--- config.mk ---
export PLATFORM = asap7
export DESIGN_NAME = control_fsm
export DESIGN_NICKNAME = d
export VERILOG_FILES = /design/src/rtl/control_fsm.sv
export SDC_FILE = /design/constraint.sdc
export NUM_CORES = 1
export LEC_CHECK = 0
export ABC_AREA = 1
export BUFFER_PORTS_ARGS = -buffer_cell BUFx2_ASAP7_75t_R
export CORE_ASPECT_RATIO = 0.75
export CORE_MARGIN = 1
export CORE_UTILIZATION = 54
export CORNER = WC
export CTS_BUF_LIST = BUFx4_ASAP7_75t_R BUFx8_ASAP7_75t_R
export CTS_CLUSTER_DIAMETER = 5
export CTS_CLUSTER_SIZE = 14
export DETAILED_ROUTE_END_ITERATION = 10
export GPL_TIMING_DRIVEN = 0
export PLACE_DENSITY_LB_ADDON = 0.05
export SLEW_MARGIN = 10
export SYNTH_ARGS = -nofsm -noshare
export SYNTH_HDL_FRONTEND = slang
export SYNTH_SLANG_ARGS = --single-unit
--- constraint.sdc ---
# times in ps, capacitances in fF
create_clock -name clk -period 470 [get_ports clk]
set_input_delay 117.5 -clock clk [delete_from_list [all_inputs] [get_ports clk]]
set_output_delay 117.5 -clock clk [all_outputs]
set_load 2 [all_outputs]
--- src/rtl/control_fsm.sv ---
`default_nettype none
// ============================================================================
// Module      : control_fsm
// Description : Multi-cycle control unit for the 32-bit datapath. It decodes
//               opcode and funct, sequences each instruction and counts
//               retired instructions.
// Revision    : 1.0 - initial release
// ============================================================================
module control_fsm #(
    parameter int n   = 32,
    parameter int opW = 5
) (
    input  logic         clk,
    input  logic         reset,
    input  logic [n-1:0] instruction,
    input  logic         zero,
    input  logic         memReady,
    output logic         memReq,
    output logic         memWrite,
    output logic         irWrite,
    output logic         pcWrite,
    output logic         pcSrc,
    output logic         jump,
    output logic         memToReg,
    output logic         aluSrc,
    output logic         regDst,
    output logic         writeEnable,
    output logic [3:0]   aluControl,
    output logic [3:0]   state,
    output logic         illegal,
    output logic [n-1:0] retired
);

    // Debug encoding seen on the state port.
    typedef enum logic [3:0] {
        S_FETCH   = 4'd0,
        S_DECODE  = 4'd1,
        S_EXEC    = 4'd2,
        S_ALUWB   = 4'd3,
        S_MEMADDR = 4'd4,
        S_MEMRD   = 4'd5,
        S_MEMWB   = 4'd6,
        S_MEMWR   = 4'd7,
        S_BRANCH  = 4'd8,
        S_JUMP    = 4'd9,
        S_HALT    = 4'd10,
        S_ILLEGAL = 4'd11
    } state_t;

    localparam logic [opW-1:0] c_op_rtype = opW'(0);
    localparam logic [opW-1:0] c_op_addi  = opW'(1);
    localparam logic [opW-1:0] c_op_lw    = opW'(2);
    localparam logic [opW-1:0] c_op_sw    = opW'(3);
    localparam logic [opW-1:0] c_op_beq   = opW'(4);
    localparam logic [opW-1:0] c_op_j     = opW'(5);
    localparam logic [opW-1:0] c_op_halt  = '1;

    localparam logic [3:0] c_alu_and = 4'b0000;
    localparam logic [3:0] c_alu_or  = 4'b0001;
    localparam logic [3:0] c_alu_add = 4'b0010;
    localparam logic [3:0] c_alu_sub = 4'b0110;
    localparam logic [3:0] c_alu_slt = 4'b0111;

    state_t         r_state;
    state_t         w_next;
    logic           r_illegal;
    logic [n-1:0]   r_retired;
    logic           w_retire;
    logic [opW-1:0] w_opcode;
    logic [5:0]     w_funct;
    logic           w_funct_ok;
    logic [3:0]     w_funct_alu;
    logic [3:0]     w_exec_alu;
    logic           w_is_rtype;
    logic           w_unused;

    assign w_opcode   = instruction[n-1 -: opW];
    assign w_funct    = instruction[5:0];
    assign w_is_rtype = (w_opcode == c_op_rtype);
    assign w_unused   = ^instruction;

    always_comb begin
        w_funct_ok  = 1'b1;
        w_funct_alu = c_alu_add;
        case (w_funct)
            6'b100000: w_funct_alu = c_alu_add;
            6'b100010: w_funct_alu = c_alu_sub;
            6'b100100: w_funct_alu = c_alu_and;
            6'b100101: w_funct_alu = c_alu_or;
            6'b101010: w_funct_alu = c_alu_slt;
            default:   w_funct_ok  = 1'b0;
        endcase
    end

    assign w_exec_alu = w_is_rtype ? w_funct_alu : c_alu_add;

    always_ff @(posedge clk) begin
        if (reset) begin
            r_state   <= S_FETCH;
            r_illegal <= 1'b0;
            r_retired <= '0;
        end else begin
            r_state <= w_next;
            if (w_next == S_ILLEGAL) begin
                r_illegal <= 1'b1;
            end
            if (w_retire) begin
                r_retired <= r_retired + 1'b1;
            end
        end
    end

    always_comb begin
        w_next      = r_state;
        w_retire    = 1'b0;
        memReq      = 1'b0;
        memWrite    = 1'b0;
        irWrite     = 1'b0;
        pcWrite     = 1'b0;
        pcSrc       = 1'b0;
        jump        = 1'b0;
        memToReg    = 1'b0;
        aluSrc      = 1'b0;
        regDst      = 1'b0;
        writeEnable = 1'b0;
        aluControl  = c_alu_and;
        case (r_state)
            S_FETCH: begin
                memReq     = 1'b1;
                irWrite    = memReady;
                pcWrite    = memReady;
                aluControl = c_alu_add;
                if (memReady) begin
                    w_next = S_DECODE;
                end
            end
            S_DECODE: begin
                case (w_opcode)
                    c_op_rtype: w_next = w_funct_ok ? S_EXEC : S_ILLEGAL;
                    c_op_addi:  w_next = S_EXEC;
                    c_op_lw:    w_next = S_MEMADDR;
                    c_op_sw:    w_next = S_MEMADDR;
                    c_op_beq:   w_next = S_BRANCH;
                    c_op_j:     w_next = S_JUMP;
                    c_op_halt:  w_next = S_HALT;
                    default:    w_next = S_ILLEGAL;
                endcase
            end
            S_EXEC: begin
                aluSrc     = ~w_is_rtype;
                aluControl = w_exec_alu;
                w_next     = S_ALUWB;
            end
            S_ALUWB: begin
                writeEnable = 1'b1;
                regDst      = w_is_rtype;
                aluControl  = w_exec_alu;
                w_retire    = 1'b1;
                w_next      = S_FETCH;
            end
            S_MEMADDR: begin
                aluSrc     = 1'b1;
                aluControl = c_alu_add;
                w_next     = (w_opcode == c_op_lw) ? S_MEMRD : S_MEMWR;
            end
            S_MEMRD: begin
                memReq = 1'b1;
                aluSrc = 1'b1;
                if (memReady) begin
                    w_next = S_MEMWB;
                end
            end
            S_MEMWB: begin
                writeEnable = 1'b1;
                memToReg    = 1'b1;
                w_retire    = 1'b1;
                w_next      = S_FETCH;
            end
            S_MEMWR: begin
                memReq   = 1'b1;
                memWrite = 1'b1;
                aluSrc   = 1'b1;
                if (memReady) begin
                    w_retire = 1'b1;
                    w_next   = S_FETCH;
                end
            end
            S_BRANCH: begin
                aluControl = c_alu_sub;
                pcSrc      = zero;
                pcWrite    = zero;
                w_retire   = 1'b1;
                w_next     = S_FETCH;
            end
            S_JUMP: begin
                jump     = 1'b1;
                pcWrite  = 1'b1;
                w_retire = 1'b1;
                w_next   = S_FETCH;
            end
            S_HALT:    w_next = S_HALT;
            S_ILLEGAL: w_next = S_ILLEGAL;
            default:   w_next = S_FETCH;
        endcase
        // Strobes are forced quiet while reset is held, even mid memory wait.
        if (reset) begin
            memReq      = 1'b0;
            memWrite    = 1'b0;
            irWrite     = 1'b0;
            pcWrite     = 1'b0;
            pcSrc       = 1'b0;
            jump        = 1'b0;
            memToReg    = 1'b0;
            aluSrc      = 1'b0;
            regDst      = 1'b0;
            writeEnable = 1'b0;
            aluControl  = c_alu_and;
        end
    end

    assign state   = r_state;
    assign illegal = r_illegal;
    assign retired = r_retired;

endmodule
`default_nettype wire

==> results of run 1 <==
## path summary, 6_finish.rpt
check	depth (start not counted)	from	to	slack [ps]
setup / recovery	7	state[2]$_SDFF_PP0_	memReq	-30
hold reg to reg	1	retired[26]$_SDFFE_PP0P_	retired[26]$_SDFFE_PP0P_	79
hold / removal	1	retired[26]$_SDFFE_PP0P_	retired[26]$_SDFFE_PP0P_	79
setup reg to reg	12	state[2]$_SDFF_PP0_	retired[24]$_SDFFE_PP0P_	-18
## what timing repair did
item | CTS | global route
setup buffers | 25 | 19
pin swaps | 23 | 24
resized for setup | 39 | 21
endpoints found under the setup margin | 18 | 41
cloned | 0 | 0
## power by group
part	leakage (nW)	total [W]	switching [W]	internal (W)
sequential	94.0	0.0000818	0.00000333	0.0000784
combinational	639	0.0000951	0.0000481	0.0000464
clock	14.0	0.0000483	0.0000261	0.0000222
total	747	0.000225	0.0000775	0.000147
## area by class of cell
type / count / area [um^2] / share of cell area
multi-input combinational: 225 / 24.2 / 0.481
buffer: 7 / 0.656 / 0.0130
clock buffer: 6 / 0.685 / 0.0136
timing repair buffer: 108 / 9.16 / 0.182
inverter: 66 / 3.09 / 0.0614
sequential: 37 / 10.8 / 0.215
tie: 1 / 0.0437 / 0.000869
clock inverter: 2 / 0.160 / 0.00319
tap: 52 / 1.52 / 0.0301
## sequential cells by signal, indices dropped and copies added, names as in the netlist
register / cells
state: 4
illegal: 1
retired: 32
## stage by stage
step | hold WS [ps] | instances
after floorplan | 75.8 | 338
after global placement | 77.7 | 454
after detailed placement | 80.0 | 454
after CTS | 80.1 | 485
after global routing | 82.1 | 504
final | 79.4 | 504
## cell usage in the layout (no fill, tap or decap), types with 2 or more instances in the layout
| cell type | n |
|---|---|
| AND2x2_ASAP7_75t_R | 13 |
| OAI21x1_ASAP7_75t_R | 13 |
| INVx5_ASAP7_75t_R | 2 |
| AOI21x1_ASAP7_75t_R | 14 |
| NAND2x2_ASAP7_75t_R | 10 |
| NAND3x1_ASAP7_75t_R | 6 |
| NAND3x2_ASAP7_75t_R | 3 |
| AND2x4_ASAP7_75t_R | 5 |
| AND3x1_ASAP7_75t_R | 27 |
| AND4x1_ASAP7_75t_R | 4 |
| BUFx3_ASAP7_75t_R | 25 |
| NOR2x1_ASAP7_75t_R | 37 |
| NAND2x1_ASAP7_75t_R | 29 |
| INVx2_ASAP7_75t_R | 8 |
| NOR3x1_ASAP7_75t_R | 6 |
| AOI211x1_ASAP7_75t_R | 2 |
| OA21x2_ASAP7_75t_R | 14 |
| NOR2x2_ASAP7_75t_R | 7 |
| BUFx4_ASAP7_75t_R | 5 |
| DFFHQNx1_ASAP7_75t_R | 36 |
| BUFx6f_ASAP7_75t_R | 14 |
| OA211x2_ASAP7_75t_R | 3 |
| OR4x1_ASAP7_75t_R | 2 |
| BUFx2_ASAP7_75t_R | 75 |
| AO21x1_ASAP7_75t_R | 15 |
| OR3x1_ASAP7_75t_R | 8 |
| INVx1_ASAP7_75t_R | 57 |
## cells in the mapped netlist (3+ instances only)
library cell / number / share of area
NAND2x2_ASAP7_75t_R: 4 / 0.016
DFFHQNx1_ASAP7_75t_R: 37 / 0.29
NOR2x1_ASAP7_75t_R: 38 / 0.088
OAI21x1_ASAP7_75t_R: 13 / 0.040
AND4x1_ASAP7_75t_R: 4 / 0.011
OA21x2_ASAP7_75t_R: 14 / 0.038
NAND3x1_ASAP7_75t_R: 9 / 0.038
NOR2x2_ASAP7_75t_R: 6 / 0.023
BUFx2_ASAP7_75t_R: 7 / 0.014
AO21x1_ASAP7_75t_R: 15 / 0.035
INVx1_ASAP7_75t_R: 63 / 0.073
AOI21x1_ASAP7_75t_R: 14 / 0.043
OR3x1_ASAP7_75t_R: 8 / 0.019
AND3x1_ASAP7_75t_R: 28 / 0.065
AND2x2_ASAP7_75t_R: 17 / 0.040
NOR3x1_ASAP7_75t_R: 7 / 0.030
NAND2x1_ASAP7_75t_R: 35 / 0.081
OA211x2_ASAP7_75t_R: 3 / 0.0093
## layer usage
metal	up-vias	global-route usage
M7	-	0
M6	0	0
M5	0	0.0298
M4	52	0.0273
M3	184	0.181
M2	1710	0.218
M1	1298	-
## cell families (layout without fill, tap and decap cells)
logic type             after synthesis  in the layout  share of synthesized area
buffers and inverters               75            189                     0.0996
other                                1              1                    0.00116
AOI/OAI and AO/OA                   62             62                      0.178
and+or+nand+nor                    163            163                      0.434
DFF                                 37             37                      0.287
==> impl_summary.txt, run 1 <==
----------------------------------------------------
[Floorplan]
  Core region area ... between 60 and 70 um^2
  Die Wd ... between 10 and 15 um
  Num ports ... between 80 and 90
  # rows ... 26
  Initial core utilization ... 0.561
  Total die area ... roughly 110 um^2
  Vertical die dimension ... between 9 and 10 um

[Clock tree]
  Clock input transition at the sequential cells of the worst setup and hold paths ... 33 ps
  Total number of H-tree levels ... 2
  Maximum count of clock buffers along a single path ... 2
  Root Buffer Master ... BUFx4_ASAP7_75t_R
  Clock sink count ... 37
  TritonCTS buffer count ... 5
  Clock tree from TritonCTS ... built
  Hold buffer count at cts ... 0
  Clk Latency, worst-skew pair ... a little over 80 ps

[Worst setup path]
  Arr. time, crit path ... approximately 380 ps
  Biggest fanout along the worst timing path ... 3
  Worst path buffer plus inverter count ... 4
  Most used cell along the critical path ... BUFx6f_ASAP7_75t_R
  Critical path's slowest cell ... DFFHQNx1_ASAP7_75t_R
  WP data required ... approximately 350 ps
  Category of the worst setup path capture point ... output pin
  Crit Path Category ... register to output pin
  Critical Path, Cell by Cell ... BUFx3, BUFx6f, NOR2x2, BUFx6f, AO21x1, AND2x2, BUFx6f
  Type of origin of the critical path ... register
  Crit path max-delay family ... buffers and inverters
  Critical path's largest stage delay ... 95 ps

[Timing]
  Setup violators final ... 23
  Final Cycle Share ... 1.06
  Tightest slew margin relative to the limit ... 0.661
  Setup repair after global routing missed its margin ... true
  Final clock skew ... 6.97 ps
  Number of slew-limit violations in the final report ... 0
  Actual transition at the worst max-transition pin ... 108 ps
  Least setup slack across all paths after layout ... -30.4 ps
  Highest achievable clock rate ... 2000 MHz
  Crit path time final ... about 500 ps
  Hold violation count in the final report ... 0
  Setup Total Neg Slack ... -261 ps

[Placed design]
  Minimum setup slack after placement ... -24.5 ps
  # port buffers ... 64
  Placed inst area ... ~44 um^2
  RD Place Congestion ... 0.569
  HPWL reported at the end of detailed placement ... approximately 620 um

[Status]
  Run status ... finished with violations
  Failing checks ... setup timing

[Power]
  Worst IR Drop VDD ... roughly 1600 uV
  Total Power Consumption ... ~0.00023 W
  Power density over cell area ... around 4500 nW/um^2
  Leakage power ... 747 nW

[Drt]
  Initial drt markers ... roughly 50
  M2 WL ... 329 um
  Count of nets left with antenna violations after detail routing ... 0
  M4 routed WL ... approximately 75 um
  DRC errors left ... 0
  Routed length on M3 ... about 410 um
  Post-DR vias/cell ... roughly 6.4
  1st-pass router iterations ... 4
  DR WL/cell ... ~1.7 um
  Uppermost routed layer ... M5
  Final Routed Wirelength ... approximately 850 um
  DR vias ... 3244

[Logic synthesis]
  Avg Inst Size Synth ... ~0.11 um^2
  Unique cell type count in the Yosys netlist ... 32
  Fraction of registers with async set or reset after synthesis ... 0
  YS warnings ... 1
  Dominant register cell in the synthesized netlist ... DFFHQNx1_ASAP7_75t_R
  Cell Area, Synth ... between 30 and 40 um^2
  Post-synthesis cell count ... around 340
  Post-Syn Nets ... 374
  Synth Register Bits ... 37
  Sequential cell area fraction in the yosys report ... 0.287

[Global routing]
  Global route total overflow ... 0
  Gr usage total ... 0.0938
  Via count of the first global-routing pass ... 2964
  Largest net degree at the start of global routing ... 13
  Wire length of the first global-routing pass ... 1320 um

[Cells and area]
  Post-route cell area ... a little over 50 um^2
  Post-layout utilization of the core ... 0.750
  Synthesis-to-finish area growth ... 33.8%
  Diodes inserted ... 0
  NumNets Final ... 487
  Fraction of final layout cells sized beyond drive strength 1 ... 0.425
  Fill cell count ... 340

[Job]
  Number of max-cap violations ... 0

[Hold path]
  Hold WC Path Type ... register to register

----------------------------------------------------
Power figures use the tool's default switching activity.
==> inputs of run 2 (changes only) <==
Settings changed: CTS_BUF_LIST BUFx4_ASAP7_75t_R BUFx8_ASAP7_75t_R to BUFx4_ASAP7_75t_R, GPL_TIMING_DRIVEN 0 to 1.
==> run 2 against run 1 <==
The run still ends with setup timing unresolved. Power decreased by 8.7%. Sequential share of layout area increased by 0.75 points. Worst setup slack improved by 6.1 ps. Sequential power decreased by 1%. Global-route usage decreased by 0.50 points. Cell count decreased by 2.2%. Wire length decreased by 9.0%. Clock skew decreased by 1.8 ps. Largest power group unchanged.
==> impl_summary.txt, run 2 (synthesized netlist as in run 1, its figures left out) <==
----------------------------------------------------
[Floorplan]
  Total die area ... 107 um^2 (unchanged)
  Core region area ... 67.1 um^2 (unchanged)
  Die Wd ... 11.6 um (unchanged)
  Num ports ... 87 (unchanged)
  Vertical die dimension ... 9.23 um (unchanged)
  # rows ... 26 (unchanged)
  Initial core utilization ... 0.561 (unchanged)

[Clock tree]
  Clk Latency, worst-skew pair ... 81 ps (-2 ps)
  Clock tree from TritonCTS ... built
  Maximum count of clock buffers along a single path ... 2 (unchanged)
  Clock sink count ... 37 (unchanged)
  Total number of H-tree levels ... 2 (unchanged)
  Hold buffer count at cts ... 0 (unchanged)
  TritonCTS buffer count ... 5 (unchanged)
  Clock input transition at the sequential cells of the worst setup and hold paths ... 33 ps (about the same)
  Root Buffer Master ... BUFx4_ASAP7_75t_R

[Drt]
  Routed length on M3 ... 347 um (-15%)
  DR vias ... 3102 (-4.4%)
  M4 routed WL ... 77 um (+2.7%)
  DR WL/cell ... 1.57 um (-6.9%)
  M2 WL ... 309 um (-6.1%)
  Post-DR vias/cell ... 6.29 (-2.2%)
  DRC errors left ... 0 (unchanged)
  Final Routed Wirelength ... 772 um (-9.0%)
  Count of nets left with antenna violations after detail routing ... 0 (unchanged)
  1st-pass router iterations ... 2 (-2)
  Initial drt markers ... 44 (-10%)

[Worst setup path]
  Reg-to-Reg Start ... state[3]$_SDFF_PP0_
  Biggest fanout along the worst timing path ... 3 (unchanged)
  Arr. time, crit path ... 377 ps (-6 ps)
  Category of the worst setup path capture point ... output pin
  R2r endpoint ... retired[23]$_SDFFE_PP0P_
  Type of origin of the critical path ... register
  Setup slack on the worst flop-to-flop path ... -14 ps (+4 ps)
  Crit Path Category ... register to output pin
  WP data required ... 353 ps (about the same)
  R2R cell count ... 11 (-1)

[Timing]
  Hold violation count in the final report ... 0 (unchanged)
  Actual transition at the worst max-transition pin ... 107 ps (-1.09 ps)
  Highest achievable clock rate ... 2020 MHz (+1.2%)
  Setup repair after global routing missed its margin ... true
  Worst slack on hold paths ... 78.5 ps (-0.834 ps)
  Final clock skew ... 5.22 ps (-1.75 ps)
  Crit path time final ... 494 ps (-6.08 ps)
  Number of slew-limit violations in the final report ... 0 (unchanged)
  Tightest slew margin relative to the limit ... 0.665 (+0.00341)
  Setup violators final ... 19 (-17%)
  Final Cycle Share ... 1.05 (-0.0129)
  Least setup slack across all paths after layout ... -24.3 ps (+6.08 ps)

[Hold path]
  Destination of the worst hold path ... retired[26]$_SDFFE_PP0P_
  Hold path start ... retired[26]$_SDFFE_PP0P_
  Worst Hold Depth ... 1 (unchanged)
  Hold WC Path Type ... register to register

[Cells and area]
  Non-filler instance count after layout ... 493 (-2.2%)
  Synthesis-to-finish area growth ... 29.1%
  Diodes inserted ... 0 (unchanged)
  Reg area ... 10.8 um^2 (-0.14%)
  Commonest non-fill, non-tap cell in the layout ... BUFx2_ASAP7_75t_R
  Max FFs per register ... 32 (unchanged)
  Multi-input gate area ... 24.0 um^2 (-1.1%)
  NumNets Final ... 476 (-2.3%)
  Fraction of final layout cells sized beyond drive strength 1 ... 0.395 (-0.0302)
  Fill cell count ... 372 (+9.4%)
  Most used cells in the layout excluding fill and tap cells ... BUFx2_ASAP7_75t_R, INVx1_ASAP7_75t_R, NOR2x1_ASAP7_75t_R

[Global routing]
  Global route total overflow ... 0 (unchanged)
  Gr usage total ... 0.0889 (-0.00497)
  Via count of the first global-routing pass ... 2862 (-3.4%)
  Wire length of the first global-routing pass ... 1260 um (-4.6%)
  Largest net degree at the start of global routing ... 15 (+2)

[Status]
  Failing checks ... setup timing
  Run status ... finished with violations

[Power]
  Worst IR Drop VDD ... 1720 uV (+9.6%)
  Total Power Consumption ... 0.000206 W (-8.7%)
  Power density over cell area ... 4230 nW/um^2 (-5.4%)
  Leakage power ... 698 nW (-6.5%)

[Placed design]
  RD Place Congestion ... 0.572 (+0.53%)
  HPWL reported at the end of detailed placement ... 614 um (-1.5%)
  # port buffers ... 64 (unchanged)
  Cell count after placement ... 460 (+1.3%)

[Job]
  Number of max-cap violations ... 0 (unchanged)

----------------------------------------------------
[run 2: cell types whose count changed in the layout (fill, tap and decap cells not counted), sizes merged]
cell / change
BUF: -12
INV: +1
[run 2: worst max-delay path: stages, from the launching register on]
cell	delay (ps)
DFFHQNx1_ASAP7_75t_R	93
BUFx3_ASAP7_75t_R	43
NAND2x1_ASAP7_75t_R	25
NOR2x1_ASAP7_75t_R	30
AND3x1_ASAP7_75t_R	33
OR3x1_ASAP7_75t_R	43
BUFx3_ASAP7_75t_R	31
[run 2: worst max-delay path by stage]
stage                     cells after the start                start  slack (ps)                  endpoint
after CTS                                     6  state[3]$_SDFF_PP0_         -27             aluControl[2]
after global routing                          7  state[3]$_SDFF_PP0_         -38                    memReq
after global placement                        8      instruction[29]           3             aluControl[1]
after detailed placement                      8      instruction[29]           2             aluControl[1]
final                                         6  state[1]$_SDFF_PP0_         -24                   pcWrite
after floorplan                               9  state[0]$_SDFF_PP0_          25  retired[23]$_SDFFE_PP0P_
[run 2: cell type report]
class | count | share of cell area
clock inverters | 3 | 0.00360
inverters | 66 | 0.0630
tie cells | 1 | 0.000901
multi-input cells | 225 | 0.493
clock buffers | 5 | 0.0105
flip-flops and latches | 37 | 0.222
repair buffers | 104 | 0.175
well taps | 52 | 0.0312
[run 2: power breakdown]
group	leakage, nW	internal [W]	switching, W
registers	93.4	0.0000783	0.00000229
logic	594	0.0000393	0.0000442
clock network	10.4	0.0000164	0.0000246
total	698	0.000134	0.0000711
[run 2: what timing repair did]
item                                    CTS  global route
setup buffers                            10            15
resized for setup                        16            25
endpoints found under the setup margin   11            31
pin swaps                                 5            15
hold endpoints to repair                  0             0
cloned                                    0             0
[run 2: stage by stage]
stage | utilization | setup TNS, ps | cell area [um^2] | setup WS, ps
4_1_cts | 0.691 | -171 | 46.4 | -26.9
2_1_floorplan | - | 0 | 37.6 | 24.5
3_5_place_dp | 0.658 | 0 | 44.2 | 1.53
6_report | 0.724 | -192 | 48.6 | -24.3
3_3_place_gp | 0.658 | 0 | 44.2 | 3.42
5_1_grt | 0.724 | -699 | 48.6 | -37.7
[run 2: per-layer routing]
metal,track usage,vias to the layer above,share of wire
M1,-,1277,-
M2,0.211,1572,0.40
M3,0.162,199,0.45
M4,0.0288,54,0.10
M5,0.0325,0,0.049
M6,0,0,0
M7,0,-,0
